### src/rtl/imem_arbiter.sv
// Instruction memory arbiter: fetch and debug ports share one single-port RAM.
// Round-robin grant, halt/drain handshake, one-cycle registered read data.
module imem_arbiter (
  input  logic        i_clk,
  input  logic        i_reset,
  input  logic        i_f_req,
  input  logic [12:0] i_f_addr,
  output logic        o_f_gnt,
  output logic        o_f_rvalid,
  output logic [31:0] o_f_rdata,
  input  logic        i_d_req,
  input  logic        i_d_we,
  input  logic [12:0] i_d_addr,
  input  logic [31:0] i_d_wdata,
  output logic        o_d_gnt,
  output logic        o_d_rvalid,
  output logic [31:0] o_d_rdata,
  output logic        o_d_err,
  input  logic        i_halt,
  output logic        o_halted,
  output logic [12:0] o_m_addr,
  output logic        o_m_we,
  output logic [31:0] o_m_wdata,
  input  logic [31:0] i_m_rdata
);

  typedef enum logic [1:0] {
    RUN   = 2'd0,
    DRAIN = 2'd1,
    HALT  = 2'd2
  } state_t;

  state_t      state_q;
  state_t      state_d;
  logic        last_dbg_q;
  logic        f_rvalid_q;
  logic        d_rvalid_q;
  logic [31:0] f_rdata_q;
  logic [31:0] d_rdata_q;

  logic        d_mis;
  logic        d_ok;
  logic        f_ok;
  logic        f_gnt;
  logic        d_gnt;

  // Eligibility and round-robin grant; misaligned debug counts as idle.
  always_comb begin
    d_mis = 1'b0;
    d_ok  = 1'b0;
    f_ok  = 1'b0;
    f_gnt = 1'b0;
    d_gnt = 1'b0;
    if (!i_reset) begin
      d_mis = i_d_req && (i_d_addr[1:0] != 2'b00);
      d_ok  = i_d_req && (i_d_addr[1:0] == 2'b00);
      f_ok  = i_f_req && (state_q == RUN);
      f_gnt = f_ok && (!d_ok || last_dbg_q);
      d_gnt = d_ok && (!f_ok || !last_dbg_q);
    end
  end

  // Memory port driven by whichever side won; idle drives zeros.
  always_comb begin
    o_m_addr  = '0;
    o_m_we    = 1'b0;
    o_m_wdata = '0;
    if (f_gnt) begin
      o_m_addr = i_f_addr;
    end else if (d_gnt) begin
      o_m_addr  = i_d_addr;
      o_m_we    = i_d_we;
      o_m_wdata = i_d_wdata;
    end
  end

  // Halt sequencing: a granted fetch finishes before HALT is reported.
  always_comb begin
    state_d = state_q;
    unique case (state_q)
      RUN:     if (i_halt) state_d = DRAIN;
      DRAIN:   if (!f_gnt) state_d = HALT;
      HALT:    if (!i_halt) state_d = RUN;
      default: state_d = RUN;
    endcase
  end

  // State, last-grant and read-data capture registers.
  always_ff @(posedge i_clk) begin
    if (i_reset) begin
      state_q    <= RUN;
      last_dbg_q <= 1'b1;
      f_rvalid_q <= 1'b0;
      d_rvalid_q <= 1'b0;
      f_rdata_q  <= '0;
      d_rdata_q  <= '0;
    end else begin
      state_q    <= state_d;
      f_rvalid_q <= f_gnt;
      d_rvalid_q <= d_gnt && !i_d_we;
      if (f_gnt || d_gnt) last_dbg_q <= d_gnt;
      if (f_gnt) f_rdata_q <= i_m_rdata;
      if (d_gnt && !i_d_we) d_rdata_q <= i_m_rdata;
    end
  end

  assign o_f_gnt    = f_gnt;
  assign o_d_gnt    = d_gnt;
  assign o_d_err    = d_mis;
  assign o_f_rvalid = f_rvalid_q;
  assign o_d_rvalid = d_rvalid_q;
  assign o_f_rdata  = f_rdata_q;
  assign o_d_rdata  = d_rdata_q;
  assign o_halted   = (state_q == HALT);

endmodule

### config.mk
export PLATFORM = ihp-sg13g2
export DESIGN_NAME = imem_arbiter
export DESIGN_NICKNAME = d
export VERILOG_FILES = /design/src/rtl/imem_arbiter.sv
export SDC_FILE = /design/constraint.sdc
export NUM_CORES = 1
export LEC_CHECK = 0
export ABC_AREA = 1
export ABC_CLOCK_PERIOD_IN_PS = 1600
export BUFFER_PORTS_ARGS = -buffer_cell sg13g2_buf_2
export CELL_PAD_IN_SITES_DETAIL_PLACEMENT = 0
export CELL_PAD_IN_SITES_GLOBAL_PLACEMENT = 1
export CORE_MARGIN = 20
export CORE_UTILIZATION = 37
export DETAILED_ROUTE_END_ITERATION = 16
export GPL_TIMING_DRIVEN = 0
export PLACE_DENSITY = 0.89
export SYNTH_ARGS = -nofsm -noshare
export SYNTH_HDL_FRONTEND = slang
export SYNTH_SLANG_ARGS = --single-unit
### constraint.sdc
create_clock -name i_clk -period 1.6 [get_ports i_clk]
set_clock_uncertainty 0.05 [all_clocks]
set_input_delay 0.16 -clock i_clk [delete_from_list [all_inputs] [get_ports i_clk]]
set_output_delay 0.16 -clock i_clk [all_outputs]
set_load 0.05 [all_outputs]
[Word-level counts from Yosys, hierarchy flattened]
Cells that the tools add are included.
Storage, ports and cells
  bits in registers: 69
  word-level logic and storage cells: 41
  output and inout port bits: 116
  bits of input ports: 96
Cells by class
  equal/unequal tests: 5
  multiplexer cells: 13
  reductions and logical operators: 17
Operators by type and width (number)
  $mux W32: 2
  $mux W13: 2
  $logic_and A1 B1 Y1: 6
  $mux W2: 3
  $ne A2 B2 Y1 const B: 3
  $pmux W2 S3: 1
  $mux W1: 5
  $logic_not A1 Y1: 4
  $logic_not A2 Y1: 2
  $logic_or A1 B1 Y1: 3
  $reduce_and A3 Y1: 1
  $eq A2 B1 Y1 const B: 1
  $eq A2 B2 Y1 const B: 1
  $reduce_bool A2 Y1: 1

[Logic depth before layout (Yosys ltp)]
Gate-level depths: netlist of run 1.
  depth after elaboration: 8
  gate-level depth with buffers: 8
  depth with buffers taken out: 6

[Least setup slack after synthesis of run 1]
Ideal clock, no wire load.
  path kind: reg-to-output
  start: register state_q[0]
  end: output o_m_addr[0]
  setup slack: 0.299 ns
  buffers on the path: 2
  data arrival time: 1.091 ns
  stages on the path, launching flop included: 9
  required time: 1.390 ns
  path through: dfrbpq_1 -> nor2_2 -> and2_1 -> nand2_2 -> nor2_1 -> buf_4 -> buf_8 -> inv_1 -> nor2b_1
Between the ends
  cells in the longest elaborated chain, start to end: 8
  elaborated cells on any way between the ends: 10
  classes of those cells: mux: 4; reduce/logical: 6
Ends and longest elaborated chain
  start, declared: line 33  | state_t state_q;
  start signal, assigned: line 98  | state_q <= state_d;
  $logic_not A2 Y1 *: line 57  | f_ok = i_f_req && (state_q == RUN);
  $logic_and A1 B1 Y1 *: line 57
  $logic_not A1 Y1: line 59  | d_gnt = d_ok && (!f_ok || !last_dbg_q);
  $logic_or A1 B1 Y1: line 59
  $logic_and A1 B1 Y1: line 59
  $mux W1: line 54  | if (!i_reset) begin
  $mux W13: line 70  | end else if (d_gnt) begin
  $mux W13 *: line 68  | if (f_gnt) begin
  end, declared: line 21  | output logic [12:0] o_m_addr,
Every way passes the cells marked *; elsewhere a longest branch is shown, timed or not.

[Worst setup path in the final report of run 1]
  start: register state_q[1]
  end: output o_m_addr[2]
Same word-level chain as after synthesis.

==> metrics.md, run 1 <==
| Metric | Value |
|---|---|
| Status | complete, but fails checks |
| Violated checks | max-fanout violations, negative setup slack |
| DRC | 0 |
| Clock Power Share | 28.2% |
| ANT nets after route | 0 |
| ANT cells | 0 |
| GPL Wtd Cong | around 0.68 |
| Die H | 174 µm |
| Post-synth top area share | 51.1% |
| Highest clock rate | approximately 0.60 GHz |
| Hold wc startpoint | i_m_rdata[31] |
| Reg2reg start | state_q[1] |
| Area grow syn2layout | 64.6% |
| Core box area | 17100 µm² |
| # port buffers | roughly 210 |
| GRT Total Usage | a little under a tenth |
| Compound-Gate Fraction of Synth Area | 6.17% |
| Fin crit share | 104% |
| DRT Pass-1 Iters | 4 |
| Root Driver | buf_4 |
| Ys Warns | 1 |
| Switching share of power | a little over a fifth |
| Part of the power in registers | 54.6% |
| FP Rows | 34 |
| Leak Pwr | around 0.48 µW |
| Tap cell count | 0 |
| Psw | just under 1000 µW |
| Placed wire-length estimate | roughly 17000 µm |
| Worst Setup SP | state_q[1] |
| Clock Path Buffers | 2 |
| Hold Crit Class | input pin to flop |
| Cell variety after synth | 21 |
| Cell area power density | 413 nW/µm² |
| Minimum clock period | roughly 1.7 ns |
| Post-Syn Area | 6610 µm² |
| I/O pin count | between 200 and 250 |
| Worst-Margin Slew | around 0.19 ns |
| Max-fanout violation count | 1 |
| Arr. time, crit path | 1.45 ns |
| Setup crit start kind | flop |
| CP Class | flop to primary output |
| Endpoints failing setup | 11 |
| CTS buffer count | 17 |
| Die area | 30200 µm² |
| Die X | 174 µm |
| Simple-gate share of the synthesized area | 33.0% |
| Final hold violations | 0 |
| Final Net Count | about 930 |
| CP Capture Type | primary output |
| Largest family of logic cells by synthesized area | simple AND/OR/NAND/NOR gates |
| Seq/Total Area, Yosys | 51.1% |
| Power Total | 4490 µW |
| Number of global-route vias before repair | approximately 4.3k |
| RSZ-0062 raised after global routing | true |
| XOR/XNOR Fraction of Synth Area | 0% |
| CTS Sinks | between 60 and 70 |
| Gate power share | about 17% |
| Setup Slack @ Placement | -0.259 ns |
| Latest clock arrival within the worst-skew pair | ~0.32 ns |
| Vias post-DR | 4033 |
| Via-per-instance ratio | around 4.8 |
| Avg Synthesized Cell Area | ~14 µm² |
| Fin area | 10900 µm² |
| Worst vdd ir | between 7 and 8 mV |
| Max-Cap Viols | 0 |
| Synth area leader | dfrbpq_1 |
| CTS tree | done |
| Initial Util | 38.6% |
| Main area contributors after synthesis | dfrbpq_1 51%, nor2b_1 9.1%, nor2_1 7.7%, o21ai_1 6.0%, nand4_1 5.3% |
| Multiplexer share of the synthesized area | 0% |
| Pin count of the biggest net entering global routing | 17 |
| Clock transition at the registers of the reported paths | 0.03 ns |
| Initial antenna violation count | 0 |
| P_int | 3530 µW |
| Setup WS post-layout | -0.0587 ns |
| Syn Inst Count | 458 |
| Routed wire per std cell | 25.3 µm |
| Gr ovfl total | 0 |
| Share of layout cells above drive strength 1 | 32.3% |
| #FFs+latches synth | 69 |
| Worst EP required | 1.39 ns |
| Setup slack, reg-to-reg | approximately 0.12 ns |
| Area after DPL | 9250 µm² |
| H-tree depth | 4 |
| # fillers | 909 |
| First-pass GRT wire length | 31200 µm |
| Fin. max-slew vios | 0 |
| Worst relative slew slack | between 90 and 100% |
| DRT iter0 DRCs | roughly 230 |
| Routed WL | 21400 µm |
| Critical-path maximum fanout | 8 |
==> power by group through the flow <==
| stage | sequential [µW] | combinational (µW) | clock, µW |
|---|---|---|---|
| floorplan | 2580 | 278 | 0 |
| global placement | 2470 | 610 | 0 |
| detailed placement | 2470 | 639 | 0 |
| CTS | 2450 | 737 | 1300 |
| global route | 2450 | 828 | 1380 |
| finish | 2450 | 771 | 1270 |
==> final timing paths <==
path                   endpoint  depth (start not counted)
setup / recovery    o_m_addr[2]                         11
hold / removal    o_f_rdata[31]                          3
setup reg to reg     state_q[0]                         17
hold reg to reg    o_f_rdata[1]                          2
==> cells in the final DEF (no fill, tap or decap), drive strengths merged <==
| cell | Yosys | layout |
|---|---|---|
| buf | 34 | 317 |
| nor2 | 72 | 72 |
| tiehi | 1 | 69 |
| dfrbpq | 69 | 69 |
| nor2b | 66 | 66 |
| inv | 53 | 64 |
| nand2 | 47 | 47 |
| o21ai | 44 | 44 |
| nand4 | 32 | 32 |
| nand2b | 32 | 32 |
| dlygate4sd3 | 0 | 27 |
| nand3 | 3 | 3 |
| and2 | 2 | 2 |
| and3 | 1 | 1 |
| a21oi | 1 | 1 |
| nor3 | 1 | 1 |
==> cell type report <==
class                   count  area (µm²)  area share [%]
plain buffers              32         350            3.22
clock buffers              17         392            3.60
clock inverters            11        59.9           0.550
inverters                  53         292            2.68
multi-input cells         301        2650            24.4
flip-flops and latches     69        3380            31.1
tie cells                  69         501            4.60
repair buffers            295        3250            29.9
==> layer usage <==
layer / vias to the layer above / GRT usage (%) / wire length, µm
Metal5: - / 0 / 0
Metal4: 0 / 0.0298 / 507
Metal3: 62 / 14.9 / 9700
Metal2: 1785 / 23.0 / 11200
Metal1: 2186 / - / -
==> synthesized netlist by cell type <==
cell,instances
nand2b_1,32
a21oi_1,1
and3_1,1
nor2b_1,66
nor3_1,1
nor2_1,70
nand3_1,3
inv_1,52
buf_8,4
inv_2,1
buf_4,4
nand4_1,32
and2_1,2
nand2_2,1
tiehi,1
buf_1,23
nor2_2,2
buf_2,3
o21ai_1,44
nand2_1,46
dfrbpq_1,69
==> timing repair <==
item | in CTS | in global routing
hold buffers | 23 | 4
setup buffers | 26 | 3
endpoints found under the hold margin | 24 | 4
gates resized for setup | 51 | 48
pin swaps | 5 | 4
setup endpoints to repair | 69 | 43
==> stage by stage <==
stage	setup TNS (ns)	utilization [%]	hold slack (ns)	instances
after floorplan	0	-	0.166	526
after global placement	0	52.6	0.247	737
after detailed placement	-4.27	53.9	0.251	769
after CTS	-0.0979	61.4	0.00000641	844
after global routing	-2.09	63.4	0.00178	847
final	-0.381	63.4	0.0137	847
==> worst max-delay path, stage by stage, from the launching register on <==
cell and delay [ns]:
dfrbpq_2 0.19, nor2_2 0.06, buf_2 0.08, and2_1 0.10, nand2_2 0.06, nor2_2 0.12, buf_16 0.11, buf_8 0.07
buf_16 0.07, nand2_1 0.05, o21ai_1 0.05, buf_4 0.16
==> registers in the layout, indices dropped and copies added, names as in the netlist <==
name,flops
o_f_rvalid,1
o_f_rdata,32
o_d_rdata,32
last_dbg_q,1
state_q,2
o_d_rvalid,1
==> cell families after synthesis <==
kind of cell	Yosys count
buffers and inverters	87
AND/OR/NAND/NOR	256
flip-flops	69
AO/OA/AOI/OAI	45
other	1
Power figures use the tool's default switching activity.
==> inputs of run 2 (changes only) <==
CTS_CLUSTER_SIZE = 4   (was default)
REMOVE_ABC_BUFFERS = 1   (was default)
==> run 2 against run 1 <==
The run still ends with max-fanout violations, negative setup slack unresolved. Sequential power hardly changed. Count of clock-buffer cells in the layout stayed put. Via count is 6.6% higher. Combinational power is 5.6% higher. Routed wire length is 7.3% higher. Cell area is 3.7% higher. Register-to-register slack worse by 0.20 ns. Die area stayed put. Final cell count is 0.12% higher. Largest cell class unchanged. Largest power group unchanged.
==> metrics.md, run 2 (synthesis results as in run 1) <==
| Metric | Value |
|---|---|
| Pin count of the biggest net entering global routing | 17 (unchanged) |
| Setup Slack @ Placement | -0.973 ns (-0.714 ns) |
| CP cell instances | nor2_2 -> and2_1 -> buf_1 -> buf_1 -> buf_1 -> buf_1 -> buf_1 -> buf_1 -> buf_1 -> buf_1 -> buf_1 -> buf_1 -> buf_1 -> buf_1 -> buf_1 -> buf_1 -> buf_1 -> buf_1 -> o21ai_1 |
| GPL Wtd Cong | 0.679 (about the same) |
| Die X | 174 µm (unchanged) |
| Share of layout cells above drive strength 1 | 34.2% (+1.8 points) |
| CTS tree | done |
| Max-Cap Viols | 0 (unchanged) |
| Most frequent cells in the layout | 174 x buf_2, 69 x nor2_1, 69 x tiehi |
| Critical-path maximum fanout | 3 (-5) |
| Die area | 30200 µm² (unchanged) |
| Minimum clock period | 1.68 ns (+0.0215 ns) |
| CP Capture Type | flop |
| Total Neg Setup Slack | -0.306 ns (+0.0757 ns) |
| Endpoints failing setup | 11 (unchanged) |
| Hold Crit Class | input pin to flop |
| RSZ-0062 raised after global routing | true |
| CTS buffer count | 17 (unchanged) |
| CP peak stage delay | 0.19 ns (about the same) |
| First-pass GRT wire length | 32100 µm (+2.9%) |
| Worst vdd ir | 4.64 mV (-41%) |
| Setup crit start kind | flop |
| Max-fanout violation count | 1 (unchanged) |
| Multi-input logic area | 2680 µm² (+1.1%) |
| Arr. time, crit path | 1.84 ns (+0.39 ns) |
| Fin. max-slew vios | 0 (unchanged) |
| Area after DPL | 9040 µm² (-2.3%) |
| Latest clock arrival within the worst-skew pair | 0.33 ns (about the same) |
| Leak Pwr | 0.475 µW (-0.78%) |
| Routed wire per std cell | 27.1 µm (+7.2%) |
| Tap cell count | 0 (unchanged) |
| Setup WS post-layout | -0.0802 ns (-0.0215 ns) |
| Gr ovfl total | 0 (unchanged) |
| Sequential Area | 3380 µm² (unchanged) |
| Worst-Margin Slew | 0.238 ns (+0.0450 ns) |
| Core box area | 17100 µm² (unchanged) |
| FP Rows | 34 (unchanged) |
| Worst Path Buf+Inv | 16 (+11) |
| Worst relative slew slack | 90.5% (-1.8 points) |
| Status | complete, but fails checks |
| Highest clock rate | 0.595 GHz (-1.3%) |
| CP delay by family, top | buffers and inverters |
| Violated checks | max-fanout violations, negative setup slack |
| Placed wire-length estimate | 16600 µm (-0.36%) |
| Placed insts | 754 (-2.0%) |
| Leading cell type in the layout, fill and taps excluded | buf_2 |
| I/O pin count | 212 (unchanged) |
| Routed WL | 23000 µm (+7.3%) |
| CP Class | flop to flop |
| Finished Layout Cells | 848 (+0.12%) |
| H-tree depth | 4 (unchanged) |
| Fin crit share | 105% (+1.3 points) |
| Setup slack, reg-to-reg | -0.08 ns (-0.20 ns) |
| # fillers | 837 (-7.9%) |
| # port buffers | 211 (unchanged) |
| Vias post-DR | 4298 (+6.6%) |
| DRT Pass-1 Iters | 4 (unchanged) |
| CTS Sinks | 69 (unchanged) |
| Final hold violations | 0 (unchanged) |
| Number of global-route vias before repair | 4213 (-1.4%) |
| DRT iter0 DRCs | 274 (+18%) |
| Clock transition at the registers of the reported paths | 0.03 ns (about the same) |
| Final Net Count | 935 (+0.11%) |
| Crit-path most repeated cell | buf_1 |
| DRC | 0 (unchanged) |
| Initial antenna violation count | 0 (unchanged) |
| Worst EP required | 1.76 ns (+0.37 ns) |
| Fin area | 11300 µm² (+3.7%) |
| ANT cells | 0 (unchanged) |
| Clock Path Buffers | 2 (unchanged) |
| Area grow syn2layout | 70.6% |
| ANT nets after route | 0 (unchanged) |
| Root Driver | buf_4 |
| Slowest cell on crit path | dfrbpq_2 |
| Die H | 174 µm (unchanged) |
| GRT Total Usage | 9.68% (+0.43 points) |
| Power Total | 4540 µW (+1.2%) |
| Initial Util | 38.6% (unchanged) |
| Cell area power density | 403 nW/µm² (-2.4%) |
| Via-per-instance ratio | 5.07 (+6.4%) |
## run 2: worst paths after layout
check | from | cells past startpoint | endpoint
worst min-delay path | i_reset | 4 | o_f_rdata[25]
worst max-delay path | state_q[1] | 19 | last_dbg_q
worst max register to register | state_q[1] | 19 | last_dbg_q
worst min register to register | o_f_rdata[15] | 2 | o_f_rdata[15]
## run 2: area by class of cell
class	instances	share of cell area (%)
sequential	69	30.0
inverter	53	2.83
clock inverter	11	0.531
tie	69	4.44
timing repair buffer	328	34.9
multi-input combinational	301	23.8
clock buffer	17	3.47
## run 2: worst register-to-register path, stage by stage, from the launching register on
cell and delay [ns]:
dfrbpq_2 0.19, nor2_2 0.08, and2_1 0.13, buf_1 0.08, buf_1 0.06, buf_1 0.06
buf_1 0.06, buf_1 0.06, buf_1 0.07, buf_1 0.07, buf_1 0.06, buf_1 0.06
buf_1 0.06, buf_1 0.06, buf_1 0.07, buf_1 0.07, buf_1 0.06, buf_1 0.07
buf_1 0.07, o21ai_1 0.06
## run 2: where the power goes
| group | internal [µW] | switching [µW] | total [µW] |
|---|---|---|---|
| clock | 773 | 503 | 1280 |
| sequential | 2430 | 24.1 | 2450 |
| combinational | 351 | 463 | 814 |
## run 2: through the flow
step	hold slack, ns	utilization [%]
after detailed placement	0.248	52.7
after floorplan	0.166	-
after global placement	0.247	50.6
after CTS	0.000948	62.8
final	0.0237	65.8
after global routing	0.0174	65.8
## run 2: per-layer routing
metal	track usage, %	up-vias	wire [µm]
Metal1	-	2187	-
Metal2	22.9	1963	11300
Metal3	16.2	136	10800
Metal4	0.343	12	739
Metal5	0	-	92
## run 2: repair_timing
action                                 4_1_cts  5_1_grt
setup buffers                               19       23
hold buffers                                32        1
endpoints found under the hold margin       33        1
gates resized for setup                    110       60
setup endpoints to repair                  100       68
pin swaps                                    7        6
==> inputs of run 3 (changes only) <==
--- a/config.mk
+++ b/config.mk
@@ -14,2 +14,3 @@
 export CORE_UTILIZATION = 37
+export CTS_BUF_LIST = sg13g2_buf_4 sg13g2_buf_8 sg13g2_buf_16
 export CTS_CLUSTER_SIZE = 4
==> constraint.sdc (replaced) <==
create_clock -name i_clk -period 1.6 [get_ports i_clk]
set_clock_uncertainty 0.05 [all_clocks]
set_input_delay 0.08 -clock i_clk [delete_from_list [all_inputs] [get_ports i_clk]]
set_output_delay 0.08 -clock i_clk [all_outputs]
set_load 0.05 [all_outputs]
==> run 3 against run 2 <==
The flow still finishes with violations (max-fanout violations, negative setup slack). Count of clock-buffer cells in the layout stayed put. Maximum frequency down 11%. Utilization is 4.4 points higher. Final cell count rose by 1.9%. Die area stayed put. Combinational power increased by 4.9%. Clock power rose by 70%. Register-to-register slack lost 0.20 ns. Worst setup slack lost 0.20 ns. Hold slack improved by 0.0039 ns. Global-route usage about the same. Largest cell class unchanged. Highest routed layer unchanged.
==> metrics.md, run 3 (synthesis results as in run 1) <==
| Metric | Value |
|---|---|
| Gr ovfl total | 0 (unchanged) |
| Latest clock arrival within the worst-skew pair | 0.45 ns (+0.12 ns) |
| Cell area power density | 455 nW/µm² (+13%) |
| Clock Power Share | 39.6% (+12 points) |
| Leak Pwr | 0.454 µW (-4.4%) |
| Psw | 1120 µW (+14%) |
| Clock transition at the registers of the reported paths | 0.03 ns (about the same) |
| Die X | 174 µm (unchanged) |
| GRT Metal4 Usage | 0.358% (+0.015 points) |
| Max-fanout violation count | 1 (unchanged) |
| CTS Sinks | 69 (unchanged) |
| Crit-path most repeated cell | buf_1 |
| Die H | 174 µm (unchanged) |
| CP Class | flop to flop |
| Utilization after layout | 70.1% (+4.4 points) |
| Most Crowded Layer GR | Metal2 |
| Share of layout cells above drive strength 1 | 36.1% (+1.9 points) |
| Die area | 30200 µm² (unchanged) |
| I/O pin count | 212 (unchanged) |
| Routed WL | 23900 µm (+4.1%) |
| Initial Util | 38.6% (unchanged) |
| GPL Wtd Cong | 0.679 (unchanged) |
| DRT Pass-1 Iters | 5 (+1) |
| DRC | 0 (unchanged) |
| CP cell instances | nor2_2 -> and2_1 -> buf_1 -> buf_1 -> buf_1 -> buf_1 -> buf_1 -> buf_1 -> buf_1 -> buf_1 -> buf_1 -> buf_1 -> buf_1 -> buf_1 -> buf_1 -> buf_1 -> buf_1 -> buf_1 -> buf_1 -> o21ai_1 |
| Pin count of the biggest net entering global routing | 17 (unchanged) |
| Number of global-route vias before repair | 4261 (+1.1%) |
| Leading cell type in the layout, fill and taps excluded | buf_2 |
| P_int | 4350 µW (+22%) |
| Final hold violations | 0 (unchanged) |
| Power Total | 5480 µW (+21%) |
| Worst relative slew slack | 87.0% (-3.5 points) |
| GRT Total Usage | 9.71% (+0.029 points) |
| Core box area | 17100 µm² (unchanged) |
| Minimum clock period | 1.88 ns (+0.204 ns) |
| Initial antenna violation count | 0 (unchanged) |
| # port buffers | 211 (unchanged) |
| H-tree depth | 4 (unchanged) |
| Status | complete, but fails checks |
| Highest clock rate | 0.531 GHz (-11%) |
| Gate power share | 15.6% (-2.3 points) |
| Vias post-DR | 4355 (+1.3%) |
| Tap cell count | 0 (unchanged) |
| Metal2 Track Usage GR | 22.7% (-0.19 points) |
| CP peak stage delay | 0.19 ns (about the same) |
| Slowest cell on crit path | dfrbpq_2 |
| Placed wire-length estimate | 16600 µm (unchanged) |
| First-pass GRT wire length | 32400 µm (+0.94%) |
| DRT iter0 DRCs | 272 (-0.73%) |
| Area grow syn2layout | 81.9% |
| CTS buffer count | 17 (unchanged) |
| Endpoints failing setup | 47 (+36) |
| ANT nets after route | 0 (unchanged) |
| ANT cells | 0 (unchanged) |
| Via-per-instance ratio | 5.04 (-0.55%) |
| Worst-Margin Slew | 0.325 ns (+0.0870 ns) |
| Max-Cap Viols | 0 (unchanged) |
| Worst EP required | 1.88 ns (+0.12 ns) |
| CP Capture Type | flop |
| Switching share of power | 20.5% (-1.3 points) |
| FP Rows | 34 (unchanged) |
| CTS tree | done |
| Fin crit share | 118% (+13 points) |
| Setup crit start kind | flop |
| Setup WS post-layout | -0.284 ns (-0.204 ns) |
| Hold Crit Class | input pin to flop |
| Routed wire per std cell | 27.7 µm (+2.1%) |
| Violated checks | max-fanout violations, negative setup slack |
| Total Neg Setup Slack | -3.16 ns (-2.86 ns) |
| Part of the power in registers | 44.8% (-9.2 points) |
| Most frequent cells in the layout | 180 x buf_2, 69 x tiehi, 68 x nor2_1 |
| Final Net Count | 951 (+1.7%) |
| Fin. max-slew vios | 0 (unchanged) |
| Setup Slack @ Placement | -0.813 ns (+0.160 ns) |
| Worst vdd ir | 13.2 mV (+180%) |
| RSZ-0062 raised after global routing | true |
| Root Driver | buf_4 |
| Arr. time, crit path | 2.16 ns (+0.32 ns) |
| Clock Path Buffers | 2 (unchanged) |
| Critical-path maximum fanout | 2 (-1) |
| Metal3 Use GR | 16.5% (+0.24 points) |
[run 3: critical path: cells and delay by family (launching register included)]
kind | cells | cell delay [ns]
and+or+nand+nor | 2 | 0.21
AOI/OAI and AO/OA | 1 | 0.06
buffers and inverters | 17 | 1.24
DFF | 1 | 0.19
[run 3: area by class of cell]
cell class	instances	area (µm²)
flip-flops and latches	69	3380
inverters	53	303
tie cells	69	501
clock inverters	11	59.9
clock buffers	17	740
multi-input cells	301	2740
fillers	765	5120
repair buffers	344	4300
[run 3: power by group through the flow]
stage / combinational (µW) / sequential, µW / clock (µW)
finish: 854 / 2450 / 2170
CTS: 784 / 2450 / 2200
global placement: 591 / 2470 / 0
detailed placement: 623 / 2470 / 0
global route: 909 / 2450 / 2270
floorplan: 257 / 2580 / 0
[run 3: timing repair]
action / 4_1_cts / 5_1_grt
pin swaps: 6 / 5
setup buffers: 22 / 27
endpoints found under the setup margin: 100 / 81
endpoints found under the hold margin: 68 / 1
hold buffers: 44 / 2
gates resized for setup: 99 / 106
[run 3: final timing paths]
path	startpoint	cells past startpoint	end	slack, ns
max reg2reg	state_q[1]	20	last_dbg_q	-0.28
min	i_reset	5	o_f_rdata[3]	0.03
min reg2reg	o_f_rdata[15]	2	o_f_rdata[15]	0.26
max	state_q[1]	20	last_dbg_q	-0.28
[run 3: routing by layer]
| layer | wire, µm | share of wire [%] |
|---|---|---|
| Metal3 | 11100 | 46 |
| Metal4 | 1150 | 4.8 |
| Metal5 | 10 | 0.042 |
| Metal2 | 11600 | 49 |
[run 3: stage by stage]
stage,hold WS [ns],std cells,cell area [µm²]
after CTS,0.0156,845,11300
after detailed placement,0.180,754,9040
after global placement,0.182,703,8670
final,0.0276,864,12000
after global routing,0.0483,864,12000
after floorplan,0.0859,492,6760
